This design was run with modified .lib files in place of the original ASAP7 PDK's. Gate delays, capacitances and power were changed (see the excerpt below), so these are not the results of the original ASAP7. The PDK's .lef, .gds and wire RC files are unchanged.

--- src/rtl/cache_dre_clr_ctrl_pkg.sv ---
// Shared types and constants for the DRE clear sequencer: FSM states,
// channel count, clear value and the line-index width helper.
package cache_dre_pkg;

    typedef enum logic [1:0] {
        S_SWEEP = 2'd0,
        S_IDLE  = 2'd1,
        S_INV   = 2'd2
    } clr_state_e;

    localparam int         DRE_CHANNELS  = 4;
    localparam logic [7:0] DRE_CLR_VALUE = 8'h00;

    // Line index width: RAM row bits minus the rows-within-a-line bits.
    function automatic int calc_lw(input int addr_width, input int line_rows);
        return addr_width - 1 - $clog2(line_rows);
    endfunction

endpackage

--- src/rtl/cache_dre_clr_ctrl_if.sv ---
// Request/response and DRE write-port bundle of the clear sequencer.
// master = the sequencer itself, slave = the surrounding cache logic.
interface cache_dre_clr_ctrl_if #(
    parameter int ADDR_WIDTH = 8,
    parameter int LINE_ROWS  = 4
);
    import cache_dre_pkg::*;

    localparam int LW   = calc_lw(ADDR_WIDTH, LINE_ROWS);
    localparam int CH_W = $clog2(DRE_CHANNELS);

    logic                  flush_req;
    logic                  flush_busy;
    logic                  init_done;
    logic                  inv_req;
    logic                  inv_ready;
    logic [LW-1:0]         inv_line;
    logic [CH_W-1:0]       inv_channel;
    logic                  inv_done;
    logic                  sel;
    logic                  rw_stall;
    logic [ADDR_WIDTH-1:0] ri_writeAddress;
    logic [CH_W-1:0]       ri_writeChannel;
    logic                  ri_writeEnable;
    logic [7:0]            ri_writeData;

    modport master (
        input  flush_req, inv_req, inv_line, inv_channel,
        output flush_busy, init_done, inv_ready, inv_done, sel, rw_stall,
               ri_writeAddress, ri_writeChannel, ri_writeEnable, ri_writeData
    );

    modport slave (
        output flush_req, inv_req, inv_line, inv_channel,
        input  flush_busy, init_done, inv_ready, inv_done, sel, rw_stall,
               ri_writeAddress, ri_writeChannel, ri_writeEnable, ri_writeData
    );

endinterface

--- src/rtl/cache_dre_clr_ctrl.sv ---
// Owns the DRE write port: sweeps all rows/channels to "not readable" after
// reset and on flush, and clears a single line of one channel on eviction.
module cache_dre_clr_ctrl
    import cache_dre_pkg::*;
#(
    parameter int ADDR_WIDTH = 8,
    parameter int LINE_ROWS  = 4
) (
    input  logic                clk,
    input  logic                rst,
    cache_dre_clr_ctrl_if.master bus
);
    localparam int LW    = calc_lw(ADDR_WIDTH, LINE_ROWS);
    localparam int LRB   = $clog2(LINE_ROWS);
    localparam int ROW_W = ADDR_WIDTH - 1;
    localparam int CNT_W = ADDR_WIDTH + 1;
    localparam int CH_W  = $clog2(DRE_CHANNELS);

    localparam logic [ROW_W-1:0] ROW_MASK = ROW_W'(LINE_ROWS - 1);
    localparam logic [CNT_W-1:0] INV_LAST = CNT_W'(LINE_ROWS - 1);

    clr_state_e       state_q, state_d;
    logic [CNT_W-1:0] cnt_q, cnt_d;
    logic [LW-1:0]    line_q, line_d;
    logic [CH_W-1:0]  ch_q, ch_d;
    logic             init_done_q, init_done_d;

    logic             inv_ready;
    logic             inv_last;
    logic [ROW_W-1:0] inv_row;

    assign inv_ready = (state_q == S_IDLE) && init_done_q && !bus.flush_req;
    assign inv_last  = (state_q == S_INV) && (cnt_q == INV_LAST);
    // Works for LINE_ROWS == 1 too, where no counter bits enter the row.
    assign inv_row   = (ROW_W'(line_q) << LRB) | (cnt_q[ROW_W-1:0] & ROW_MASK);

    always_ff @(posedge clk) begin
        if (rst) begin
            state_q     <= S_SWEEP;
            cnt_q       <= '0;
            line_q      <= '0;
            ch_q        <= '0;
            init_done_q <= 1'b0;
        end else begin
            state_q     <= state_d;
            cnt_q       <= cnt_d;
            line_q      <= line_d;
            ch_q        <= ch_d;
            init_done_q <= init_done_d;
        end
    end

    always_comb begin
        state_d     = state_q;
        cnt_d       = cnt_q + 1'b1;
        line_d      = line_q;
        ch_d        = ch_q;
        init_done_d = init_done_q;
        case (state_q)
            S_SWEEP: begin
                // A flush seen mid-sweep restarts it, so no request is dropped.
                if (bus.flush_req) begin
                    cnt_d = '0;
                end else if (&cnt_q) begin
                    state_d     = S_IDLE;
                    init_done_d = 1'b1;
                end
            end
            S_INV: begin
                if (inv_last) begin
                    state_d = S_IDLE;
                end
            end
            default: begin
                cnt_d = '0;
                if (bus.flush_req) begin
                    state_d = S_SWEEP;
                end else if (bus.inv_req && inv_ready) begin
                    state_d = S_INV;
                    line_d  = bus.inv_line;
                    ch_d    = bus.inv_channel;
                end
            end
        endcase
    end

    always_comb begin
        bus.sel             = 1'b0;
        bus.rw_stall        = 1'b0;
        bus.ri_writeEnable  = 1'b0;
        bus.ri_writeAddress = '0;
        bus.ri_writeChannel = '0;
        bus.flush_busy      = 1'b0;
        case (state_q)
            S_SWEEP: begin
                bus.sel             = 1'b1;
                bus.rw_stall        = 1'b1;
                bus.ri_writeEnable  = 1'b1;
                bus.ri_writeAddress = {cnt_q[CNT_W-1:2], 1'b0};
                bus.ri_writeChannel = cnt_q[1:0];
                bus.flush_busy      = 1'b1;
            end
            S_INV: begin
                bus.sel             = 1'b1;
                bus.rw_stall        = 1'b1;
                bus.ri_writeEnable  = 1'b1;
                bus.ri_writeAddress = {inv_row, 1'b0};
                bus.ri_writeChannel = ch_q;
            end
            default: ;
        endcase
    end

    assign bus.ri_writeData = DRE_CLR_VALUE;
    assign bus.inv_ready    = inv_ready;
    assign bus.inv_done     = inv_last;
    assign bus.init_done    = init_done_q;

endmodule

--- src/flat_wrapper.sv ---
// flat-port wrapper written by rule: the top's interface ports become plain ports
module cache_dre_clr_ctrl_flat import cache_dre_pkg::*;
#(
    parameter int ADDR_WIDTH = 8,
    parameter int LINE_ROWS  = 4
)
  (clk, rst, bus_flush_req, bus_inv_req, bus_inv_line, bus_inv_channel, bus_flush_busy, bus_init_done, bus_inv_ready, bus_inv_done, bus_sel, bus_rw_stall, bus_ri_writeAddress, bus_ri_writeChannel, bus_ri_writeEnable, bus_ri_writeData);
  cache_dre_clr_ctrl_if #(.ADDR_WIDTH(ADDR_WIDTH), .LINE_ROWS(LINE_ROWS)) bus_i ();
  input  logic clk;
  input  logic rst;
  input wire logic [$bits(bus_i.flush_req)-1:0] bus_flush_req;
  input wire logic [$bits(bus_i.inv_req)-1:0] bus_inv_req;
  input wire logic [$bits(bus_i.inv_line)-1:0] bus_inv_line;
  input wire logic [$bits(bus_i.inv_channel)-1:0] bus_inv_channel;
  output wire logic [$bits(bus_i.flush_busy)-1:0] bus_flush_busy;
  output wire logic [$bits(bus_i.init_done)-1:0] bus_init_done;
  output wire logic [$bits(bus_i.inv_ready)-1:0] bus_inv_ready;
  output wire logic [$bits(bus_i.inv_done)-1:0] bus_inv_done;
  output wire logic [$bits(bus_i.sel)-1:0] bus_sel;
  output wire logic [$bits(bus_i.rw_stall)-1:0] bus_rw_stall;
  output wire logic [$bits(bus_i.ri_writeAddress)-1:0] bus_ri_writeAddress;
  output wire logic [$bits(bus_i.ri_writeChannel)-1:0] bus_ri_writeChannel;
  output wire logic [$bits(bus_i.ri_writeEnable)-1:0] bus_ri_writeEnable;
  output wire logic [$bits(bus_i.ri_writeData)-1:0] bus_ri_writeData;
  assign bus_i.flush_req = bus_flush_req;
  assign bus_i.inv_req = bus_inv_req;
  assign bus_i.inv_line = bus_inv_line;
  assign bus_i.inv_channel = bus_inv_channel;
  assign bus_flush_busy = bus_i.flush_busy;
  assign bus_init_done = bus_i.init_done;
  assign bus_inv_ready = bus_i.inv_ready;
  assign bus_inv_done = bus_i.inv_done;
  assign bus_sel = bus_i.sel;
  assign bus_rw_stall = bus_i.rw_stall;
  assign bus_ri_writeAddress = bus_i.ri_writeAddress;
  assign bus_ri_writeChannel = bus_i.ri_writeChannel;
  assign bus_ri_writeEnable = bus_i.ri_writeEnable;
  assign bus_ri_writeData = bus_i.ri_writeData;
  cache_dre_clr_ctrl #(.ADDR_WIDTH(ADDR_WIDTH), .LINE_ROWS(LINE_ROWS)) u_core (.clk(clk), .rst(rst), .bus(bus_i));
endmodule
--- config.mk ---
export PLATFORM = asap7
export DESIGN_NAME = cache_dre_clr_ctrl_flat
export DESIGN_NICKNAME = d
export VERILOG_FILES = /design/src/rtl/cache_dre_clr_ctrl_pkg.sv /design/src/rtl/cache_dre_clr_ctrl_if.sv /design/src/rtl/cache_dre_clr_ctrl.sv /design/src/flat_wrapper.sv
export SDC_FILE = /design/constraint.sdc
export NUM_CORES = 1
export LEC_CHECK = 0
export BUFFER_PORTS_ARGS = -buffer_cell BUFx4_ASAP7_75t_R
export CAP_MARGIN = 30
export CORE_MARGIN = 1.5
export CORE_UTILIZATION = 55
export CORNER = TC
export DETAILED_ROUTE_END_ITERATION = 6
export PLACE_DENSITY = 0.95
export SYNTH_ARGS = -nofsm -noshare
export SYNTH_HDL_FRONTEND = slang
export SYNTH_SLANG_ARGS = --single-unit
export TC_NLDM_LIB_FILES = /design/modified/asap7sc7p5t_AO_RVT_TT_nldm_211120.lib /design/modified/asap7sc7p5t_INVBUF_RVT_TT_nldm_220122.lib /design/modified/asap7sc7p5t_OA_RVT_TT_nldm_211120.lib /design/modified/asap7sc7p5t_SIMPLE_RVT_TT_nldm_211120.lib /design/modified/asap7sc7p5t_SEQ_RVT_TT_nldm_220123.lib
--- constraint.sdc ---
# times in ps, capacitances in fF
create_clock -name clk -period 500 [get_ports clk]
set_clock_uncertainty 20 [all_clocks]
set_input_delay 100 -clock clk [delete_from_list [all_inputs] [get_ports clk]]
set_output_delay 100 -clock clk [all_outputs]
set_load 1 [all_outputs]
--- asap7_excerpts/config.mk ---
# Excerpt of asap7/config.mk
# A value set with ?= is a default, which the design's own settings replace.
export DONT_USE_CELLS          = *x1p*_ASAP7* *xp*_ASAP7*
export DONT_USE_CELLS          += SDF* ICG*
export PLACE_DENSITY ?= 0.60
export MIN_ROUTING_LAYER       ?= M2
export MIN_CLK_ROUTING_LAYER   ?= M4
export MAX_ROUTING_LAYER       ?= M7
--- asap7_excerpts/tech.lef ---
# Excerpt of asap7/lef/asap7_tech_1x_201209.lef
LAYER M2
  TYPE ROUTING ;
  DIRECTION HORIZONTAL ;
  WIDTH 0.018 ;
  PITCH 0.045 0.036 ;
END M2
LAYER M3
  TYPE ROUTING ;
  DIRECTION VERTICAL ;
  PITCH 0.036 ;
  WIDTH 0.018 ;
END M3
LAYER M4
  TYPE ROUTING ;
  DIRECTION HORIZONTAL ;
  PITCH 0.048 ;
  WIDTH 0.024 ;
END M4
LAYER M5
  TYPE ROUTING ;
  DIRECTION VERTICAL ;
  PITCH 0.048 ;
  WIDTH 0.024 ;
END M5
LAYER M6
  TYPE ROUTING ;
  DIRECTION HORIZONTAL ;
  PITCH 0.064 ;
  WIDTH 0.032 ;
END M6
LAYER M7
  TYPE ROUTING ;
  DIRECTION VERTICAL ;
  PITCH 0.064 ;
  WIDTH 0.032 ;
  TYPE ROUTING ;
  DIRECTION VERTICAL ;
END M7
# Excerpt of asap7/lef/asap7sc7p5t_28_R_1x_220121a.lef
SITE asap7sc7p5t
  CLASS CORE ;
  SIZE 0.054 BY 0.270 ;
END asap7sc7p5t
--- asap7_excerpts/setRC.tcl ---
# Excerpt of asap7/setRC.tcl
# Resistance in kohm and capacitance in fF, per um of wire. Final timing uses extracted values instead.
set_layer_rc -layer M2 -resistance 4.62311E-02 -capacitance 1.84542E-01
set_layer_rc -layer M3 -resistance 3.63251E-02 -capacitance 1.53955E-01
set_layer_rc -layer M4 -resistance 2.03083E-02 -capacitance 1.89434E-01
set_layer_rc -layer M5 -resistance 1.93005E-02 -capacitance 1.71593E-01
set_layer_rc -layer M6 -resistance 1.18619E-02 -capacitance 1.76146E-01
set_layer_rc -layer M7 -resistance 1.25311E-02 -capacitance 1.47030E-01
set_wire_rc -signal -resistance 3.23151E-02 -capacitance 1.73323E-01
set_wire_rc -clock -resistance 5.13971E-02 -capacitance 1.44549E-01
--- asap7_excerpts/modified/cells.lib ---
/* Modified .lib (not the original ASAP7 values) */
/* An excerpt, not the whole library; the values are the modified ones that the flow read. It holds,
   for a selection of cell families, the type with the most total area after synthesis of the first
   run. It also covers part of the worst setup path after synthesis of the first run. Some of that
   path's arcs have their delay table, with only the index points near the path's slews and loads.
   The other tables are samples, cut to their first index points. All files have the units and
   conditions of the first. Everything else is left out. */
/* /design/modified/asap7sc7p5t_AO_RVT_TT_nldm_211120.lib (modified) */
library (asap7sc7p5t_AO_RVT_TT_nldm_211120) {
  delay_model : table_lookup;
  capacitive_load_unit (1,ff);
  leakage_power_unit : "1pW";
  time_unit : "1ps";
  voltage_unit : "1V";
  nom_voltage : 0.7;
  lu_table_template (delay_template_7x7_x1) {
    variable_1 : input_net_transition;
    variable_2 : total_output_net_capacitance;
  }
  cell (AOI221x1_ASAP7_75t_R) {
    area : 0.20412;
    leakage_power () {
      value : 93.2739;
    }
    pin (Y) {
      direction : output;
      function : "(!A1 * !B1 * !C) + (!A1 * !B2 * !C) + (!A2 * !B1 * !C) + (!A2 * !B2 * !C)";
      max_capacitance : 46.08;
      timing () {
        related_pin : "A1";
        timing_sense : negative_unate;
        timing_type : combinational;
        cell_rise (delay_template_7x7_x1) {
          index_1 ("5, 10, 20");
          index_2 ("0.72, 1.44, 2.88");
          values ( \
            "7.63825, 9.92898, 14.4544", \
            "8.34095, 10.6507, 15.1947", \
            "9.52976, 11.8515, 16.4224" \
          );
        }
      }
    }
    pin (A1) {
      direction : input;
      capacitance : 1.02344;
    }
    pin (A2) {
      direction : input;
      capacitance : 0.969136;
    }
    pin (B1) {
      direction : input;
      capacitance : 1.02307;
    }
    pin (B2) {
      direction : input;
      capacitance : 0.975682;
    }
    pin (C) {
      direction : input;
      capacitance : 1.00833;
    }
  }
}
/* /design/modified/asap7sc7p5t_INVBUF_RVT_TT_nldm_220122.lib (modified) */
library (asap7sc7p5t_INVBUF_RVT_TT_nldm_211120) {
  lu_table_template (delay_template_7x7_x1) {
    variable_1 : input_net_transition;
    variable_2 : total_output_net_capacitance;
  }
  cell (BUFx2_ASAP7_75t_R) {
    area : 0.0729;
    leakage_power () {
      value : 174.625;
    }
    pin (Y) {
      direction : output;
      function : "A";
      max_capacitance : 92.16;
      timing () {
        related_pin : "A";
        timing_sense : positive_unate;
        timing_type : combinational;
        cell_rise (delay_template_7x7_x1) {
          index_1 ("5, 10, 20");
          index_2 ("1.44, 2.88, 5.76");
          values ( \
            "9.25511, 11.0671, 14.3324", \
            "10.2266, 12.0006, 15.3257", \
            "11.9922, 13.7781, 17.029" \
          );
        }
      }
    }
    pin (A) {
      direction : input;
      capacitance : 0.609078;
    }
  }
  cell (INVx1_ASAP7_75t_R) {
    area : 0.04374;
    leakage_power () {
      value : 58.321;
    }
    pin (Y) {
      direction : output;
      function : "!A";
      max_capacitance : 46.08;
      timing () {
        related_pin : "A";
        timing_sense : negative_unate;
        timing_type : combinational;
        cell_rise (delay_template_7x7_x1) {
          index_1 ("5, 10");
          index_2 ("0.72, 1.44");
          values ( \
            "5.73293, 8.16824", \
            "7.22047, 9.6412" \
          );
        }
      }
    }
    pin (A) {
      direction : input;
      capacitance : 0.719116;
    }
  }
}
/* /design/modified/asap7sc7p5t_OA_RVT_TT_nldm_211120.lib (modified) */
library (asap7sc7p5t_OA_RVT_TT_nldm_211120) {
  lu_table_template (delay_template_7x7_x1) {
    variable_1 : input_net_transition;
    variable_2 : total_output_net_capacitance;
  }
  power_lut_template (power_template_7x7_x1) {
    variable_1 : input_transition_time;
    variable_2 : total_output_net_capacitance;
  }
  cell (OA211x2_ASAP7_75t_R) {
    area : 0.11664;
    leakage_power () {
      value : 112.497;
    }
    pin (Y) {
      direction : output;
      function : "(A1 * B * C) + (A2 * B * C)";
      max_capacitance : 92.16;
      timing () {
        related_pin : "A1";
        timing_sense : positive_unate;
        timing_type : combinational;
        cell_rise (delay_template_7x7_x1) {
          index_1 ("5, 10, 20");
          index_2 ("1.44, 2.88, 5.76");
          values ( \
            "20.8394, 24.1558, 29.693", \
            "21.9555, 25.2762, 30.8068", \
            "24.4073, 27.7159, 33.2302" \
          );
        }
      }
      internal_power () {
        related_pin : "C";
        when : "(!A1 * A2 * B)";
        rise_power (power_template_7x7_x1) {
          index_1 ("5, 10, 20");
          index_2 ("1.44, 2.88, 5.76");
          values ( \
            "0.167855, 0.173368, 0.180413", \
            "0.166097, 0.171735, 0.179263", \
            "0.164845, 0.17005, 0.177126" \
          );
        }
      }
    }
    pin (A1) {
      direction : input;
      capacitance : 0.619877;
    }
    pin (A2) {
      direction : input;
      capacitance : 0.656473;
    }
    pin (B) {
      direction : input;
      capacitance : 0.500141;
    }
    pin (C) {
      direction : input;
      capacitance : 0.513657;
    }
  }
}
/* /design/modified/asap7sc7p5t_SIMPLE_RVT_TT_nldm_211120.lib (modified) */
library (asap7sc7p5t_SIMPLE_RVT_TT_nldm_211120) {
  lu_table_template (delay_template_7x7_x1) {
    variable_1 : input_net_transition;
    variable_2 : total_output_net_capacitance;
  }
  power_lut_template (power_template_7x7_x1) {
    variable_1 : input_transition_time;
    variable_2 : total_output_net_capacitance;
  }
  cell (AND3x1_ASAP7_75t_R) {
    area : 0.08748;
    leakage_power () {
      value : 110.836;
    }
    pin (Y) {
      direction : output;
      function : "(A * B * C)";
      max_capacitance : 46.08;
      timing () {
        related_pin : "C";
        timing_sense : positive_unate;
        timing_type : combinational;
        cell_rise (delay_template_7x7_x1) {
          index_1 ("20, 40, 80");
          index_2 ("0.72, 1.44");
          values ( \
            "26.8169, 30.6613", \
            "29.8058, 33.7447", \
            "34.3837, 38.4051" \
          );
        }
      }
    }
    pin (A) {
      direction : input;
      capacitance : 0.560267;
    }
    pin (B) {
      direction : input;
      capacitance : 0.525364;
    }
    pin (C) {
      direction : input;
      capacitance : 0.524675;
    }
  }
  cell (AND4x1_ASAP7_75t_R) {
    area : 0.10206;
    pin (Y) {
      direction : output;
      function : "(A * B * C * D)";
      max_capacitance : 46.08;
      timing () {
        related_pin : "B";
        timing_sense : positive_unate;
        timing_type : combinational;
        cell_rise (delay_template_7x7_x1) {
          index_1 ("20, 40, 80, 160");
          index_2 ("0.72, 1.44");
          values ( \
            "32.1833, 36.4526", \
            "36.7045, 41.0241", \
            "43.3024, 47.7238", \
            "52.6967, 57.2884" \
          );
        }
      }
      timing () {
        related_pin : "C";
        timing_sense : positive_unate;
        timing_type : combinational;
        cell_rise (delay_template_7x7_x1) {
          index_1 ("5, 10, 20");
          index_2 ("0.72, 1.44");
          values ( \
            "29.9964, 34.2829", \
            "31.0535, 35.327", \
            "32.9321, 37.2031" \
          );
        }
      }
    }
    pin (A) {
      direction : input;
      capacitance : 0.564889;
    }
    pin (B) {
      direction : input;
      capacitance : 0.524895;
    }
    pin (C) {
      direction : input;
      capacitance : 0.521839;
    }
    pin (D) {
      direction : input;
      capacitance : 0.53939;
    }
  }
  cell (NAND2x1_ASAP7_75t_R) {
    area : 0.08748;
    leakage_power () {
      value : 80.2872;
    }
    pin (Y) {
      direction : output;
      function : "(!A) + (!B)";
      max_capacitance : 46.08;
      timing () {
        related_pin : "A";
        timing_sense : negative_unate;
        timing_type : combinational;
        cell_rise (delay_template_7x7_x1) {
          index_1 ("5, 10");
          index_2 ("0.72, 1.44");
          values ( \
            "10.0658, 12.9411", \
            "11.7297, 14.6994" \
          );
        }
      }
      internal_power () {
        related_pin : "B";
        rise_power (power_template_7x7_x1) {
          index_1 ("5, 10");
          index_2 ("0.72, 1.44");
          values ( \
            "0.112459, 0.116933", \
            "0.108035, 0.11154" \
          );
        }
      }
    }
    pin (A) {
      direction : input;
      capacitance : 1.11891;
    }
    pin (B) {
      direction : input;
      capacitance : 1.11907;
    }
  }
  cell (NOR2x1_ASAP7_75t_R) {
    area : 0.08748;
    leakage_power () {
      value : 88.6278;
    }
    pin (Y) {
      direction : output;
      function : "(!A * !B)";
      max_capacitance : 46.08;
      timing () {
        related_pin : "A";
        timing_sense : negative_unate;
        timing_type : combinational;
        cell_rise (delay_template_7x7_x1) {
          index_1 ("5, 10, 20");
          index_2 ("0.72, 1.44");
          values ( \
            "8.16661, 10.6354", \
            "9.48967, 11.9779", \
            "11.5903, 14.3591" \
          );
        }
      }
    }
    pin (A) {
      direction : input;
      capacitance : 1.12152;
    }
    pin (B) {
      direction : input;
      capacitance : 1.13924;
    }
  }
  cell (OR4x1_ASAP7_75t_R) {
    area : 0.10206;
    leakage_power () {
      value : 55.9609;
    }
    pin (Y) {
      direction : output;
      function : "(A) + (B) + (C) + (D)";
      max_capacitance : 46.08;
      timing () {
        related_pin : "A";
        timing_sense : positive_unate;
        timing_type : combinational;
        cell_rise (delay_template_7x7_x1) {
          index_1 ("5, 10");
          index_2 ("0.72, 1.44, 2.88");
          values ( \
            "11.3371, 13.9122, 18.8036", \
            "12.7608, 15.3238, 20.2196" \
          );
        }
      }
    }
    pin (A) {
      direction : input;
      capacitance : 0.81676;
    }
    pin (B) {
      direction : input;
      capacitance : 0.756041;
    }
    pin (C) {
      direction : input;
      capacitance : 0.750454;
    }
    pin (D) {
      direction : input;
      capacitance : 0.777108;
    }
  }
  cell (TIELOx1_ASAP7_75t_R) {
    area : 0.04374;
    leakage_power () {
      value : 1.10925;
    }
    pin (L) {
      direction : output;
      function : "0";
    }
  }
  cell (XOR2x2_ASAP7_75t_R) {
    area : 0.16038;
    leakage_power () {
      value : 279.975;
    }
    pin (Y) {
      direction : output;
      function : "(A * !B) + (!A * B)";
      max_capacitance : 92.16;
      timing () {
        related_pin : "A";
        timing_sense : positive_unate;
        timing_type : combinational;
        when : "!B";
        cell_rise (delay_template_7x7_x1) {
          index_1 ("5, 10, 20");
          index_2 ("1.44, 2.88, 5.76");
          values ( \
            "19.0378, 22.2665, 27.8", \
            "20.0348, 23.2613, 28.7947", \
            "21.8833, 25.0948, 30.6089" \
          );
        }
      }
    }
    pin (A) {
      direction : input;
      capacitance : 1.04975;
    }
    pin (B) {
      direction : input;
      capacitance : 1.10812;
    }
  }
}
/* /design/modified/asap7sc7p5t_SEQ_RVT_TT_nldm_220123.lib (modified) */
library (asap7sc7p5t_SEQ_RVT_TT_nldm_220123) {
  lu_table_template (delay_template_7x7) {
    variable_1 : input_net_transition;
    variable_2 : total_output_net_capacitance;
  }
  power_lut_template (passive_power_template_7x1) {
    variable_1 : input_transition_time;
  }
  cell (DFFHQNx1_ASAP7_75t_R) {
    area : 0.2916;
    leakage_power () {
      value : 176.897;
    }
    pin (QN) {
      direction : output;
      function : "IQN";
      max_capacitance : 46.08;
      timing () {
        related_pin : "CLK";
        timing_sense : non_unate;
        timing_type : rising_edge;
        cell_rise (delay_template_7x7) {
          index_1 ("5, 10");
          index_2 ("2.88, 5.76, 11.52");
          values ( \
            "50.7407, 62.0521, 82.1416", \
            "52.2136, 63.5236, 83.6131" \
          );
        }
      }
    }
    pin (CLK) {
      direction : input;
      capacitance : 0.655136;
      internal_power () {
        when : "(!D * !QN)";
        fall_power (passive_power_template_7x1) {
          index_1 ("5, 10, 20");
          values ( \
            "0.390209, 0.387875, 0.383864" \
          );
        }
      }
    }
    pin (D) {
      direction : input;
      capacitance : 0.771174;
    }
    ff (IQN,IQNN) {
      clocked_on : "CLK";
      next_state : "!D";
    }
  }
}
# results with the modified .lib
# [The excerpt's cells in the synthesized netlist of the first run]
[synth_cell_usage] cell="DFFHQNx1" n=19 area_um2=5.540
[synth_cell_usage] cell="OA211x2" n=16 area_um2=1.866
[synth_cell_usage] cell="NAND2x1" n=21 area_um2=1.837
[synth_cell_usage] cell="BUFx2" n=16 area_um2=1.166
[synth_cell_usage] cell="AND3x1" n=8 area_um2=0.700
[synth_cell_usage] cell="INVx1" n=13 area_um2=0.569
[synth_cell_usage] cell="XOR2x2" n=2 area_um2=0.321
[synth_cell_usage] cell="OR4x1" n=3 area_um2=0.306
[synth_cell_usage] cell="AND4x1" n=2 area_um2=0.204
[synth_cell_usage] cell="AOI221x1" n=1 area_um2=0.204
[synth_cell_usage] cell="NOR2x1" n=2 area_um2=0.175
[synth_cell_usage] cell="TIELOx1" n=1 area_um2=0.044
[synth_cell_usage] cell="other types (11)" n=19 area_um2=1.939
[synth_cell_usage] cell="total" n=123 area_um2=14.872

# [Slew, load and delay along the worst setup path after synthesis of the first run]
# Ideal clock, no wire load.
[synth_path_start] path_kind="flip-flop to output port" launch_clk_at_ps=0.0
[synth_arcs] cell="DFFHQNx1" pins="CLK to QN" edge_in_out="rise to rise" input_transition_ps=0.0 fanout=6 output_load_fF=5.07 arc_delay_ps=57.9 t_out_ps=57.9
[synth_arcs] cell="AND4x1" pins="B to Y" edge_in_out="rise to rise" input_transition_ps=46.8 fanout=1 output_load_fF=0.52 arc_delay_ps=36.6 t_out_ps=94.5
[synth_arcs] cell="AND4x1" pins="C to Y" edge_in_out="rise to rise" input_transition_ps=14.0 fanout=2 output_load_fF=1.27 arc_delay_ps=35.0 t_out_ps=129.5
[synth_arcs] cell="AND3x1" pins="C to Y" edge_in_out="rise to rise" input_transition_ps=20.0 fanout=1 output_load_fF=1.00 arc_delay_ps=28.3 t_out_ps=157.9
[synth_capture] t_arrival_ps=157.9 required_ps=380.0 path_slack_ps=222.1

# results with the modified .lib
==> results of run 1 <==
how the worst min path moves through the flow:
stage                               from              endpoint  slack [ps]  cells after the start
floorplan           u_core.bus.init_done  u_core.bus.init_done          23                      1
global placement    u_core.bus.init_done  u_core.bus.init_done          25                      1
detailed placement  u_core.bus.init_done  u_core.bus.init_done          26                      1
CTS                 u_core.bus.init_done  u_core.bus.init_done          25                      1
global route        u_core.bus.init_done  u_core.bus.init_done          27                      1
finish              u_core.bus.init_done  u_core.bus.init_done          25                      1
worst reg2reg max path, stage delays in order, from the launching register on:
cell and delay (ps):
DFFHQNx1 89, OR2x2 35, OR4x1 77, NAND2x1 30, OA211x2 25
routing by layer:
| layer | wire length [µm] | GRT usage | up-vias | part of all wire |
|---|---|---|---|---|
| M1 | - | - | 444 | - |
| M2 | 110 | 0.113 | 554 | 0.38 |
| M3 | 141 | 0.110 | 49 | 0.48 |
| M4 | 21 | 0.0176 | 21 | 0.072 |
| M5 | 18 | 0.0357 | 0 | 0.062 |
| M6 | 0 | 0 | 0 | 0 |
| M7 | 0 | 0 | - | 0 |
placed cells by master (no fill, tap or decap):
cell / n
BUFx3: 1
AND3x1: 8
OR4x1: 3
OA21x2: 1
AO33x2: 1
XOR2x2: 2
OAI21x1: 2
AOI21x1: 1
BUFx2: 3
AND3x2: 1
TIELOx1: 9
DFFHQNx1: 19
OR2x2: 3
OR5x1: 1
AND2x2: 4
NAND2x1: 21
OR3x1: 3
BUFx4: 27
OA211x2: 16
NOR2x1: 2
INVx1: 13
OR3x2: 1
AND4x1: 2
AND2x4: 1
AOI221x1: 1
cells by family (layout without fill, tap and decap cells):
family,after synthesis,after routing,synth area share
other,1,9,0.00294
AND/OR/NAND/NOR,50,50,0.307
XOR/XNOR,2,2,0.0216
buffers and inverters,29,44,0.117
AO/OA/AOI/OAI,22,22,0.179
flip-flops,19,19,0.373
power by group through the flow:
stage | Clock, W | Sequential (W) | Combinational, W
2_1_floorplan | 0 | 0.0000323 | 0.00000313
3_3_place_gp | 0 | 0.0000323 | 0.00000465
3_5_place_dp | 0 | 0.0000324 | 0.00000472
4_1_cts | 0.0000246 | 0.0000311 | 0.00000474
5_1_grt | 0.0000263 | 0.0000311 | 0.00000507
6_report | 0.0000243 | 0.0000311 | 0.00000482
metrics by stage:
stage / std cells / worst slack, ps / area [µm²]
after CTS: 182 / 172 / 18.2
after global routing: 182 / 166 / 18.2
after floorplan: 131 / 222 / 15.2
after global placement: 178 / 204 / 17.8
final: 182 / 173 / 18.2
after detailed placement: 178 / 198 / 17.8
cell usage after synthesis (all sizes together):
library cell  instances  area [µm²]
NAND2                21        1.84
OR5                   1       0.117
AND3                  9       0.802
AND4                  2       0.204
OR4                   3       0.306
XOR2                  2       0.321
DFFHQN               19        5.54
OR3                   4       0.365
TIELO                 1      0.0437
OA211                16        1.87
AND2                  5       0.496
INV                  13       0.569
OAI21                 2       0.233
AO33                  1       0.146
AOI221                1       0.204
BUF                  16        1.17
AOI21                 1       0.117
OA21                  1       0.102
OR2                   3       0.262
NOR2                  2       0.175
cell type report:
cell class                 instances  area [µm²]
sequential                        19        5.54
clock buffer                       4       0.321
fill                             114        7.03
tie                                9       0.394
tap                               36        1.05
timing repair buffer              27        2.74
multi-input combinational         74        7.55
inverter                          13       0.569
flip-flops by register name, summed over array words and instances (netlist names):
register              count
u_core.ch_q               2
u_core.line_q             5
u_core.bus.init_done      1
u_core.state_q            2
u_core.cnt_q              9
==> reports/qor.yml, run 1 <==
power_and_ir_drop:
  p_sw_w: 0.0000206
  p_int_w: 0.0000397
  p_total_w: 0.0000602
  vdd_drop_max_mv: 1.92
  pwr-share-comb: 0.080
  powerDensity_nw_per_um2: 3320
  power.leakage_nw: 18.3
  swShare: 0.341
  seq_power_share: 0.516
  pwr-share-clk: 0.404
critical_path:
  path_common_cell: "AND4x1"
  critPathKind: "flop to output pin"
  crit_arrival_ps: 207
  critPathLaunchType: "flop"
  crit_buf_inv: 1
  crit_chain: "AND4x1, AND4x1, AND3x1, BUFx4"
  startpoint: "u_core.cnt_q[5]"
  path_depth: 4
  crit_fanout: 6
  cp.required_ps: 380
  ff2ff_path_depth: 4
  end_kind: "output pin"
  reg2reg_from: "u_core.state_q[0]"
  crit_end: "bus_inv_done"
  crit_family: "simple AND/OR/NAND/NOR gates"
  cpMaxStageDelayCell: "DFFHQNx1"
  max_stage_delay_ps: 66
  ff2ff_setup_slack_ps: 217
  r2r-end: "u_core.line_q[0]"
cts:
  cts_root_buffer: "BUFx2"
  cts_buffers: 3
  clockBufferDepth: 2
  clock_sinks: 19
  cts_resized: 0
  htreeDepth: 1
  cts_setup_buffers: 0
  cts.clk_slew.worst_paths_ps: 23
  cts_tree: "done"
  insertion_delay_ps: 27
  holdBufCountCts: 0
job:
  cap_violations: 0
global_route:
  grt_pass1_vias: 1063
  grt_usage: 0.0561
  grt_pass1_wl_um: 482
  overflow: 0
  grt_max_degree: 21
logic_synthesis:
  synth_warnings: 1
  syn_area_um2: 14.9
  synth_cell_types: 23
  syn-instance-count: 123
  ys_seq_area_frac: 0.373
  synth-seq-cells: 19
  syn_avg_cell_area_um2: 0.121
routing:
  wl_per_cell_um: 1.60
  first_iter_violations: 10
  drc: 0
  avgViaCountPerCell: 5.87
  antenna_left: 0
  first_pass_iters: 2
  dr_total_vias: 1068
  wirelength_um: 292
final_layout:
  drive_above_1_share: 0.418
  fin_nets: 158
  final_core_util: 0.721
  diodes: 0
  area_growth_pct: 22.2
run_status:
  outcome: "finished clean"
sta:
  fmax_mhz: 3060
  setup_viol: 0
  finalHoldViolations: 0
  fin_crit_sh: 0.655
  min_period_ps: 327
  rsz0062_at_grt: "no"
  fin_hold_ws_ps: 25.5
  max_slew_margin: 0.599
  tightest_slew_ps: 128
  timing.setup.tns_ps: 0
  slew_viol_final: 0
place:
  place_congestion: 0.504
  dp_hpwl_um: 232
  io_buffers: 26
die:
  die_w_um: 8.20
  die_area_um2: 67.2
  io_pins: 36
  dieHeight_um: 8.20
  initial_core_util: 0.590
  row_count: 18
  core_area_um2: 25.2
min_path:
  hold_class: "flop to flop"
No activity file was read; power rests on OpenSTA's default activity.
==> run 2: changes to the inputs <==
--- a/config.mk
+++ b/config.mk
@@ -8,10 +8,10 @@
 export BUFFER_PORTS_ARGS = -buffer_cell BUFx4_ASAP7_75t_R
 export CAP_MARGIN = 30
 export CORE_MARGIN = 1.5
-export CORE_UTILIZATION = 55
+export CORE_UTILIZATION = 46
 export CORNER = TC
 export DETAILED_ROUTE_END_ITERATION = 6
-export PLACE_DENSITY = 0.95
+export PLACE_DENSITY = 0.86
 export SYNTH_ARGS = -nofsm -noshare
 export SYNTH_HDL_FRONTEND = slang
 export SYNTH_SLANG_ARGS = --single-unit
==> constraint.sdc (replaced) <==
# times in ps, capacitances in fF
create_clock -name clk -period 260 [get_ports clk]
set_clock_uncertainty 20 [all_clocks]
set_input_delay 52 -clock clk [delete_from_list [all_inputs] [get_ports clk]]
set_output_delay 52 -clock clk [all_outputs]
set_load 1 [all_outputs]
# results with the modified .lib
==> run 2 against run 1 <==
  * Worst hold slack got worse by 17 ps
  * Register-to-register slack worse by 190 ps
  * Flip-flop and latch count stayed put
  * Total power up 92%
  * First-iteration DRC count rose by 110%
  * Count of clock-buffer cells in the layout stayed put
  * Critical endpoint unchanged
  * Sequential power up 91%
  * Sequential share of layout area decreased by 1.7 points
  * Non-clock buffer count is 11 higher
  * Clock power increased by 91%
  * Die area up 12%
  * Via count increased by 6.6%
  * Highest routed layer unchanged
==> reports/qor.yml, run 2 (same netlist as run 1, synthesis figures left out) <==
min_path:
  hold_class: "input pin to flop"
  hold_start: "rst"
die:
  row_count: 20
  core_area_um2: 30.6
  io_pins: 36
  die_area_um2: 75.4
  dieHeight_um: 8.69
  die_w_um: 8.69
  initial_core_util: 0.486
place:
  dp_hpwl_um: 244
  place_congestion: 0.495
  placed_cell_area_um2: 18.7
  io_buffers: 26
  dp_cells: 191
sta:
  fin_crit_sh: 0.997
  tightest_slew_ps: 55.7
  min_period_ps: 259
  setup_viol: 0
  max_slew_margin: 0.826
  rsz0062_at_grt: "yes"
  slew_viol_final: 0
  fmax_mhz: 3860
  finalHoldViolations: 0
  timing.setup.tns_ps: 0
cts:
  insertion_delay_ps: 26
  cts_buffers: 3
  cts_tree: "done"
  clock_sinks: 19
  clockBufferDepth: 2
  cts_root_buffer: "BUFx2"
  cts.clk_slew.worst_paths_ps: 22
  htreeDepth: 1
global_route:
  overflow: 0
  grt_usage: 0.0516
  grt_max_degree: 20
  grt_pass1_vias: 1136
  grt_pass1_wl_um: 525
critical_path:
  max_stage_delay_ps: 53
  reg2reg_from: "u_core.cnt_q[1]"
  crit_chain: "AND4x1, AND4x1, AND3x1, BUFx5"
  ff2ff_setup_slack_ps: 22
  crit_arrival_ps: 187
  ff2ff_path_depth: 4
  end_kind: "output pin"
  crit_end: "bus_inv_done"
  crit_family: "simple AND/OR/NAND/NOR gates"
  cpMaxStageDelayCell: "DFFHQNx1"
  path_depth: 4
  crit_buf_inv: 1
  cp.required_ps: 188
  startpoint: "u_core.cnt_q[2]"
  path_common_cell: "AND4x1"
  r2r-end: "u_core.cnt_q[8]"
  critPathLaunchType: "flop"
  crit_fanout: 3
  critPathKind: "flop to output pin"
final_layout:
  fill_cells: 174
  fin_nets: 169
  area_growth_pct: 29.5
  final_common_cell: "BUFx4"
  drive_above_1_share: 0.459
  layout_common_cells: "BUFx4, NAND2x1, DFFHQNx1, OA211x2, INVx1"
  largest_register_ffs: 9
  fin_cells: 197
  diodes: 0
  largest-register: "u_core.cnt_q"
  final_area_um2: 19.3
  biggestRegsByFlops: "u_core.cnt_q x9, u_core.line_q x5"
run_status:
  outcome: "finished clean"
routing:
  wirelength_um: 304
  first_pass_iters: 4
  avgViaCountPerCell: 5.78
  drc: 0
  dr_total_vias: 1139
  wl_per_cell_um: 1.54
  first_iter_violations: 21
  antenna_left: 0
power_and_ir_drop:
  powerDensity_nw_per_um2: 6010
  vdd_drop_max_mv: 3.96
  power.leakage_nw: 21.3
job:
  cap_violations: 0
run 2: cell types whose count changed in the layout (fill, tap and decap cells not counted), sizes merged:
cell / previous run / this run
BUF: 31 / 42
run 2: final cells by class:
cell class / count / area [µm²] / area share
Multi-Input combinational cell: 74 / 7.55 / 0.392
Tie cell: 9 / 0.394 / 0.0204
Tap cell: 40 / 1.17 / 0.0606
Timing Repair Buffer: 38 / 3.72 / 0.193
Clock buffer: 4 / 0.321 / 0.0167
Sequential cell: 19 / 5.54 / 0.288
Inverter: 13 / 0.569 / 0.0295
run 2: worst min-delay path by stage:
stage | endpoint | depth (start not counted)
after floorplan | u_core.bus.init_done | 1
after global placement | u_core.bus.init_done | 1
after detailed placement | u_core.bus.init_done | 1
after CTS | u_core.bus.init_done | 2
after global routing | u_core.bus.init_done | 2
final | u_core.bus.init_done | 2
run 2: metrics by stage:
step	hold slack (ps)	utilization	worst slack [ps]	total power [W]
floorplan	23.3	-	29.1	0.0000681
global placement	26.2	0.612	28.4	0.0000715
detailed placement	26.8	0.612	23.3	0.0000716
CTS	8.04	0.629	0.338	0.000116
global route	7.09	0.629	-5.08	0.000119
finish	8.50	0.629	0.898	0.000116
run 2: metal layers:
| metal | wire [µm] | GRT usage |
|---|---|---|
| M2 | 115 | 0.112 |
| M5 | 25 | 0.0368 |
| M3 | 139 | 0.0912 |
| M7 | 0 | 0 |
| M6 | 0 | 0 |
| M4 | 23 | 0.0144 |
run 2: power breakdown:
group	internal [W]	switching (W)	leakage (nW)	total [W]
registers	0.0000589	0.000000610	3.21	0.0000595
clock network	0.0000130	0.0000334	0.415	0.0000464
logic	0.00000462	0.00000519	17.6	0.00000983
run 2: timing repair:
action,in CTS,in global routing
setup endpoints to repair,1,1
gates cloned,0,0
setup buffers,2,0
hold buffers,0,0
resized for setup,1,0
pin swaps,2,1
==> run 3: changes to the inputs <==
--- a/config.mk
+++ b/config.mk
@@ -8,10 +8,10 @@
 export BUFFER_PORTS_ARGS = -buffer_cell BUFx4_ASAP7_75t_R
 export CAP_MARGIN = 30
 export CORE_MARGIN = 1.5
-export CORE_UTILIZATION = 46
+export CORE_UTILIZATION = 55
 export CORNER = TC
 export DETAILED_ROUTE_END_ITERATION = 6
-export PLACE_DENSITY = 0.86
+export PLACE_DENSITY = 0.95
 export SYNTH_ARGS = -nofsm -noshare
 export SYNTH_HDL_FRONTEND = slang
 export SYNTH_SLANG_ARGS = --single-unit
==> constraint.sdc (replaced) <==
# times in ps, capacitances in fF
create_clock -name clk -period 320 [get_ports clk]
set_clock_uncertainty 20 [all_clocks]
set_input_delay 64 -clock clk [delete_from_list [all_inputs] [get_ports clk]]
set_output_delay 64 -clock clk [all_outputs]
set_load 1 [all_outputs]
# results with the modified .lib
==> run 3 against run 2 <==
  * Sequential share of layout area up 1.5 points
  * Count of clock-buffer cells in the layout down 1
  * Worst hold slack better by 11 ps
  * Combinational power down 23%
  * Die area down 11%
  * Non-clock buffer count down 9
  * Final cell count down 6.6%
  * Sequential power down 18%
  * Via count down 3.3%
  * Flip-flop and latch count unchanged
  * Clock power down 22%
  * Highest routed layer unchanged
  * Critical endpoint unchanged
==> reports/qor.yml, run 3 (same netlist as run 1, synthesis figures left out) <==
run_status:
  outcome: "finished clean"
critical_path:
  end_kind: "output pin"
  critPathLaunchType: "flop"
  critPathKind: "flop to output pin"
  crit_arrival_ps: 211
  crit_fanout: 6
  cp.required_ps: 236
min_path:
  hold_class: "input pin to flop"
die:
  dieHeight_um: 8.20
  initial_core_util: 0.590
  row_count: 18
  io_pins: 36
  die_w_um: 8.20
  core_area_um2: 25.2
  die_area_um2: 67.2
routing:
  antenna_left: 0
  avgViaCountPerCell: 5.98
  dr_total_vias: 1101
  first_iter_violations: 19
  drc: 0
  wl_per_cell_um: 1.61
  first_pass_iters: 3
  wirelength_um: 296
cts:
  clockBufferDepth: 2
  htreeDepth: 1
  cts.clk_slew.worst_paths_ps: 24
  holdBufCountCts: 0
  cts_setup_buffers: 0
  cts_root_buffer: "BUFx2"
  cts_tree: "done"
  cts_resized: 0
  insertion_delay_ps: 27
  cts_buffers: 3
  clock_sinks: 19
final_layout:
  biggestRegsByFlops: "u_core.cnt_q x9, u_core.line_q x5"
  area_growth_pct: 23.1
  multi_input_area_um2: 7.55
  regArea_um2: 5.54
  layout_common_cells: "BUFx4, NAND2x1, DFFHQNx1, OA211x2, INVx1"
  final_common_cell: "BUFx4"
  largest_register_ffs: 9
  fill_cells: 135
  fin_nets: 160
  drive_above_1_share: 0.426
  diodes: 0
  final_core_util: 0.727
  fin_cells: 184
  largest-register: "u_core.cnt_q"
sta:
  min_period_ps: 295
  timing.setup.tns_ps: 0
  slew_viol_final: 0
  max_slew_margin: 0.635
  fmax_mhz: 3390
  finalHoldViolations: 0
  rsz0062_at_grt: "no"
  fin_ws_ps: 24.9
  setup_viol: 0
  fin_crit_sh: 0.922
  tightest_slew_ps: 117
job:
  cap_violations: 0
place:
  post-place-ws_ps: 58.1
  dp_hpwl_um: 239
  dp_cells: 180
  place_congestion: 0.495
  io_buffers: 26
global_route:
  grt_usage: 0.0533
  grt_pass1_wl_um: 475
  grt_max_degree: 21
  grt_pass1_vias: 1074
  overflow: 0
power_and_ir_drop:
  power.leakage_nw: 18.8
  powerDensity_nw_per_um2: 5030
  p_total_w: 0.0000921
  vdd_drop_max_mv: 2.55
## run 3: worst max-delay path, stage by stage, from the launching register on
cell and delay, ps:
DFFHQNx1 67, AND4x1 39, AND4x1 37, AND3x1 28, BUFx4 13
## run 3: layer usage
layer	global-route usage	wire, µm	vias up
M1	-	-	448
M2	0.105	108	565
M3	0.106	141	68
M4	0.0176	27	20
M5	0.0326	19	0
M6	0	0	0
M7	0	0	-
## run 3: final cells by class
type | instances | area share
Tap cell | 36 | 0.0573
Sequential cell | 19 | 0.303
Clock buffer | 3 | 0.0119
Multi-Input combinational cell | 74 | 0.412
Timing Repair Buffer | 29 | 0.159
Inverter | 13 | 0.0311
Tie cell | 9 | 0.0215
Clock inverter | 1 | 0.00398
## run 3: final timing paths
kind	end	slack, ps	cells after the start	from
worst max-delay path	bus_inv_done	25	4	u_core.cnt_q[5]
worst min-delay path	u_core.bus.init_done	20	2	rst
worst max register to register	u_core.line_q[4]	62	5	u_core.state_q[1]
worst min register to register	u_core.bus.init_done	25	1	u_core.bus.init_done
## run 3: power by group
part	switching (W)	internal, W
registers	0.000000751	0.0000478
clock network	0.0000285	0.00000758
logic	0.00000397	0.00000354
## run 3: per-stage QoR
step	hold WS [ps]	instance area, µm²
after global routing	19.1	18.3
after floorplan	23.3	15.2
after CTS	19.6	18.3
after global placement	25.0	18.0
final	19.9	18.3
after detailed placement	25.8	18.0
